<file path="config.mk">
export PLATFORM = ihp-sg13g2
export DESIGN_NAME = stream_demultiplexer
export DESIGN_NICKNAME = d
export VERILOG_FILES = /design/src/rtl/demux_pkg.sv /design/src/rtl/demux_channel_slot.sv /design/src/rtl/stream_demultiplexer.sv
export SDC_FILE = /design/constraint.sdc
export NUM_CORES = 1
export LEC_CHECK = 0
export CAP_MARGIN = 20
export CORE_UTILIZATION = 62
export CTS_BUF_LIST = sg13g2_buf_2 sg13g2_buf_4 sg13g2_buf_8
export CTS_CLUSTER_SIZE = 7
export DETAILED_ROUTE_END_ITERATION = 10
export DONT_BUFFER_PORTS = 1
export GPL_ROUTABILITY_DRIVEN = 0
export GPL_TIMING_DRIVEN = 0
export PLACE_DENSITY = 0.84
export SYNTH_ARGS = -nofsm -noshare
export SYNTH_HDL_FRONTEND = slang
export SYNTH_SLANG_ARGS = --single-unit
export TNS_END_PERCENT = 50
</file>
<file path="constraint.sdc">
create_clock -name Clock -period 1.1 [get_ports Clock]
set_clock_uncertainty 0.2 [all_clocks]
set_input_delay 0.165 -clock Clock [delete_from_list [all_inputs] [get_ports Clock]]
set_output_delay 0.165 -clock Clock [all_outputs]
set_load 0.02 [all_outputs]
</file>
<file path="src/rtl/demux_pkg.sv">
// Shared constants and helpers for the stream demultiplexer and its channel slots.
package demux_pkg;

    localparam int CNT_W = 16;

    typedef logic [CNT_W-1:0] cnt_t;

    // Select width never drops below one bit, even for degenerate channel counts.
    function automatic int sel_bits(input int n);
        return (n <= 2) ? 1 : $clog2(n);
    endfunction

endpackage

</file>
<file path="src/rtl/demux_channel_slot.sv">
// One-entry output buffer for a single demux channel; optional transfer counter
// under DEMUX_TRANSFER_COUNT_EN.
module demux_channel_slot
    import demux_pkg::*;
#(
    parameter int NR_OF_BITS = 8
)(
    input  logic                  i_clk,
    input  logic                  i_rst_n,
    input  logic                  i_load,
    input  logic [NR_OF_BITS-1:0] i_data,
    input  logic                  i_ready,
    output logic                  o_valid,
    output logic [NR_OF_BITS-1:0] o_data
`ifdef DEMUX_TRANSFER_COUNT_EN
   ,output cnt_t                  o_xfer_count
`endif
);

    logic                  r_valid;
    logic [NR_OF_BITS-1:0] r_data;
    logic                  w_drain;

    assign w_drain = r_valid && i_ready;

    // A load wins over a drain so a word can leave and arrive on the same edge.
    always_ff @(posedge i_clk) begin
        if (!i_rst_n) begin
            r_valid <= 1'b0;
            r_data  <= '0;
        end else if (i_load) begin
            r_valid <= 1'b1;
            r_data  <= i_data;
        end else if (w_drain) begin
            r_valid <= 1'b0;
            r_data  <= '0;
        end
    end

    assign o_valid = r_valid;
    assign o_data  = r_data;

`ifdef DEMUX_TRANSFER_COUNT_EN
    cnt_t r_xfer_count;

    always_ff @(posedge i_clk) begin
        if (!i_rst_n)
            r_xfer_count <= '0;
        else if (w_drain)
            r_xfer_count <= r_xfer_count + 1'b1;
    end

    assign o_xfer_count = r_xfer_count;
`endif

endmodule

</file>
<file path="src/rtl/stream_demultiplexer.sv">
// Routes one valid/ready input stream to NR_OF_OUTPUTS buffered channels by Sel.
// Define DEMUX_TRANSFER_COUNT_EN to add per-channel transfer and drop counters.
module stream_demultiplexer
    import demux_pkg::*;
#(
    parameter  int NR_OF_OUTPUTS = 4,
    parameter  int NR_OF_BITS    = 8,
    localparam int SEL_BITS      = sel_bits(NR_OF_OUTPUTS)
)(
    input  logic                              Clock,
    input  logic                              Reset_n,
    input  logic                              Enable,
    input  logic [NR_OF_BITS-1:0]             DemuxIn,
    input  logic [SEL_BITS-1:0]               Sel,
    input  logic                              InValid,
    output logic                              InReady,
    output logic [NR_OF_OUTPUTS*NR_OF_BITS-1:0] DemuxOut,
    output logic [NR_OF_OUTPUTS-1:0]          OutValid,
    input  logic [NR_OF_OUTPUTS-1:0]          OutReady,
    output logic                              Dropped
`ifdef DEMUX_TRANSFER_COUNT_EN
   ,output logic [NR_OF_OUTPUTS*CNT_W-1:0]    XferCount,
    output logic [CNT_W-1:0]                  DropCount
`endif
);

    localparam logic [SEL_BITS:0] LP_NR_OUT = (SEL_BITS+1)'(NR_OF_OUTPUTS);

    logic [NR_OF_OUTPUTS-1:0] w_load;
    logic [NR_OF_OUTPUTS-1:0] w_valid;
    logic                     w_in_range;
    logic                     w_blocked;
    logic                     w_accept;
    logic                     r_dropped;

    assign w_in_range = ({1'b0, Sel} < LP_NR_OUT);

    // Only the addressed channel can stall the input; out-of-range selects never do.
    always_comb begin
        w_blocked = 1'b0;
        for (int k = 0; k < NR_OF_OUTPUTS; k++) begin
            if (Sel == SEL_BITS'(k))
                w_blocked = w_valid[k] && !OutReady[k];
        end
    end

    assign InReady  = Reset_n && Enable && !w_blocked;
    assign w_accept = InValid && InReady;

    for (genvar g = 0; g < NR_OF_OUTPUTS; g++) begin : g_slot
        assign w_load[g] = w_accept && (Sel == SEL_BITS'(g));

        demux_channel_slot #(
            .NR_OF_BITS (NR_OF_BITS)
        ) u_slot (
            .i_clk        (Clock),
            .i_rst_n      (Reset_n),
            .i_load       (w_load[g]),
            .i_data       (DemuxIn),
            .i_ready      (OutReady[g]),
            .o_valid      (w_valid[g]),
            .o_data       (DemuxOut[g*NR_OF_BITS +: NR_OF_BITS])
`ifdef DEMUX_TRANSFER_COUNT_EN
           ,.o_xfer_count (XferCount[g*CNT_W +: CNT_W])
`endif
        );
    end

    assign OutValid = w_valid;

    always_ff @(posedge Clock) begin
        if (!Reset_n)
            r_dropped <= 1'b0;
        else
            r_dropped <= w_accept && !w_in_range;
    end

    assign Dropped = r_dropped;

`ifdef DEMUX_TRANSFER_COUNT_EN
    cnt_t r_drop_count;

    always_ff @(posedge Clock) begin
        if (!Reset_n)
            r_drop_count <= '0;
        else if (w_accept && !w_in_range)
            r_drop_count <= r_drop_count + 1'b1;
    end

    assign DropCount = r_drop_count;
`endif

endmodule
</file>
==> results.md <==
* Place WS at -0.190 ns
* Syn_area_per_cell at around 19 µm²
* Max-slew violation count at 0
* Largest family of logic cells by synthesized area: simple AND/OR/NAND/NOR gates
* DRT iter0 DRCs at 158
* Flop2flop setup slack at -0.19 ns
* Max H-tree Level at 3
* Overflow after GRT at 0
* Via count at 1554
* Ys flop type: dfrbpq_1
* Tot GR Track Use at 8.81%
* Max-Cap Viols at 0
* Comb pwr share at 7.0%
* Drt first pass iters at 4
* Starting Density at 63.6%
* Clk buf depth at 2
* Number of synthesis warnings at 1
* Worst Hold Class: primary input to flop
* Setup violation total in the final timing report at 9
* Fin. Hold Viols at 2
* Yosys cell types at 23
* Cell Area, Synth at 2990 µm²
* Final period utilization at 117%
* I/O Buffers at 0
* Vias in the first global route at roughly 1500
* Peak supply drop at approximately 3000 µV
* Largest net degree at the start of global routing at 9
* Clk pwr share at 19.0%
* Syn Inst Count at 160
* Critical Path Source: g_slot[2].u_slot.o_valid
* Hold path startpoint: OutReady[3]
* Worst Hold Path EP: g_slot[3].u_slot.o_data[7]
* Failing checks: negative hold slack, negative setup slack
* Sw frac at 16.5%
* XOR/XNOR Fraction of Synth Area at 0%
* Post-DP HPWL at 4.92 mm
* First-pass GRT wire length at 10.1 mm
* Clk sinks at 36
* Vias per cell at 6.34
* Post-DRT Antenna Nets at 0
* Core region area at approximately 4700 µm²
* Ports at 56
* Rows at 18
* CP Class: flop to flop
* Hold Slack at -0.0815 ns
* CTS tree: done
* Die X at 104 µm
* Switch Pwr at 0.000402 W
* Wire per inst at 31.1 µm
* Area grow syn2layout at 31.1%
* Sequential cell area fraction in the yosys report at 59.0%
* Leakage power at slightly above 80 nW
* Worst r2r dst: g_slot[2].u_slot.o_data[6]
* Worst Path Required at 1.00 ns
* Worst reg2reg path depth at 9
* CTS Buf Count at 9
* Status: complete, but fails checks
* Crit path DAT at 1.18 ns
* Simple logic cell fraction of the synthesized area at 19.1%
* Initial antenna violation count at 0
* Setup TNS Final at -1.21 ns
* # DRC at 0
* Final WS setup at -0.185 ns
* RSZ-0062 raised after global routing: yes
* # Taps at 0
* Reg-to-Reg Start: g_slot[2].u_slot.o_valid
* Clock Latency Late Sink at 0.24 ns
* Layout cell share with drive strength beyond 1 at between 15 and 20%
* Clock-pin slew on the worst setup and hold paths at 0.06 ns
* Pwr dens at just over 600 nW/µm²
* Yosys reg bits at 36
* CTS Root Cell: buf_2
* Rel. slew slack at 92.1%
* Routed wire length at 7.62 mm
* CP endpoint kind: flop
* Die area at 10900 µm²
* Crit start category: flop
* Critical Path Fanout Max at 8
* Fmax at 778 MHz
* Post-route minimum period at 1.29 ns
* Max-fanout violation count at 0
* Post-synthesis mux area share at 2.55%
* Internal power at 0.00204 W
* Hold Crit Depth at 3
* Nets at 261
* Ant diodes at 0
* Slew @ Worst Pin at approximately 0.20 ns
* Die Y at 104 µm
* Reg power frac at 74.0%
* Compound-gate portion of the synthesized area at ~13%
cell type report:
class,instances,area (µm²)
flip-flops and latches,36,1770
multi-input cells,105,1040
fillers,157,782
repair buffers,39,572
tie cells,37,269
plain buffers,12,152
clock buffers,9,81.6
clock inverters,4,21.8
inverters,3,16.3
cells by family (layout without fill, tap and decap cells):
group | count (synthesis) | after routing
AOI/OAI and AO/OA | 40 | 40
buffers and inverters | 17 | 67
DFF | 36 | 36
muxes | 3 | 3
other | 2 | 37
and+or+nand+nor | 62 | 62
cell usage in the layout, fill, tap and decap left out:
master / instances
tiehi: 36
nor2b_2: 3
mux2_2: 1
buf_16: 2
inv_1: 7
buf_2: 16
nand3_1: 18
o21ai_1: 25
buf_1: 15
tielo: 1
dfrbpq_2: 3
a21oi_2: 2
dlygate4sd3_1: 18
nand3b_1: 1
a21oi_1: 5
nand2_1: 10
and3_2: 1
nand2b_1: 5
nand2b_2: 1
buf_8: 4
nor2_1: 7
mux2_1: 1
and2_1: 4
a22oi_1: 8
nand4_1: 11
nor2b_1: 1
dfrbpq_1: 33
buf_4: 5
mux4_1: 1
layer usage:
layer / wire length, µm / track usage (%) / up-vias
Metal5: 0 / 0 / -
Metal2: 3740 / 22.9 / 712
Metal3: 3030 / 13.1 / 112
Metal4: 856 / 0.542 / 0
Metal1: - / - / 730
through the flow:
stage	instances	total power, W	cell area, µm²	util, %
final	245	0.00244	3920	83.4
after global routing	245	0.00251	3920	83.4
after CTS	239	0.00242	3810	81.1
after detailed placement	200	0.00194	3280	69.8
after global placement	195	0.00193	3240	69.0
after floorplan	195	0.00191	3240	-
worst max path at each step:
stage,depth (start not counted),end
final,9,g_slot[2].u_slot.o_data[6]
after global placement,3,InReady
after detailed placement,6,g_slot[2].u_slot.o_data[5]
after floorplan,4,g_slot[3].u_slot.o_data[0]
after global routing,9,g_slot[2].u_slot.o_data[7]
after CTS,3,InReady
registers in the layout, summed over array words and instances (netlist names):
signal and count:
g_slot.u_slot.o_valid 4, g_slot.u_slot.o_data 32
critical path, stage by stage (launching register included):
cell,delay (ns)
dfrbpq_1,0.19
nand2b_1,0.10
buf_1,0.09
buf_2,0.08
nand4_1,0.05
buf_4,0.11
buf_8,0.08
buf_16,0.07
nand3_1,0.09
o21ai_1,0.08
power by group through the flow:
stage / combinational (W) / clock, W / sequential [W]
after global placement: 0.0000971 / 0 / 0.00183
after floorplan: 0.0000820 / 0 / 0.00183
after CTS: 0.000151 / 0.000467 / 0.00180
final: 0.000170 / 0.000464 / 0.00180
after global routing: 0.000183 / 0.000527 / 0.00180
after detailed placement: 0.000103 / 0 / 0.00183
timing repair:
action | 4_1_cts | 5_1_grt
pin swaps | 7 | 12
hold endpoints to repair | 36 | 10
hold buffers | 17 | 1
endpoints found under the setup margin | 14 | 36
setup buffers | 9 | 9
resized for setup | 16 | 10
synthesized netlist by cell type (3+ instances only):
library cell   n  share of area, %
buf_1          8               1.9
nand2_1       10               2.4
nand3_1       18               5.5
o21ai_1       25               7.6
inv_1          3              0.55
dfrbpq_1      36                59
a21oi_1        7               2.1
buf_4          3               1.5
nand4_1       11               4.0
nand2b_1       6               1.8
and2_1         4               1.2
nor2b_2        3               1.3
buf_8          3               2.4
a22oi_1        8               2.9
nor2_1         7               1.7
Power figures use the tool's default switching activity.
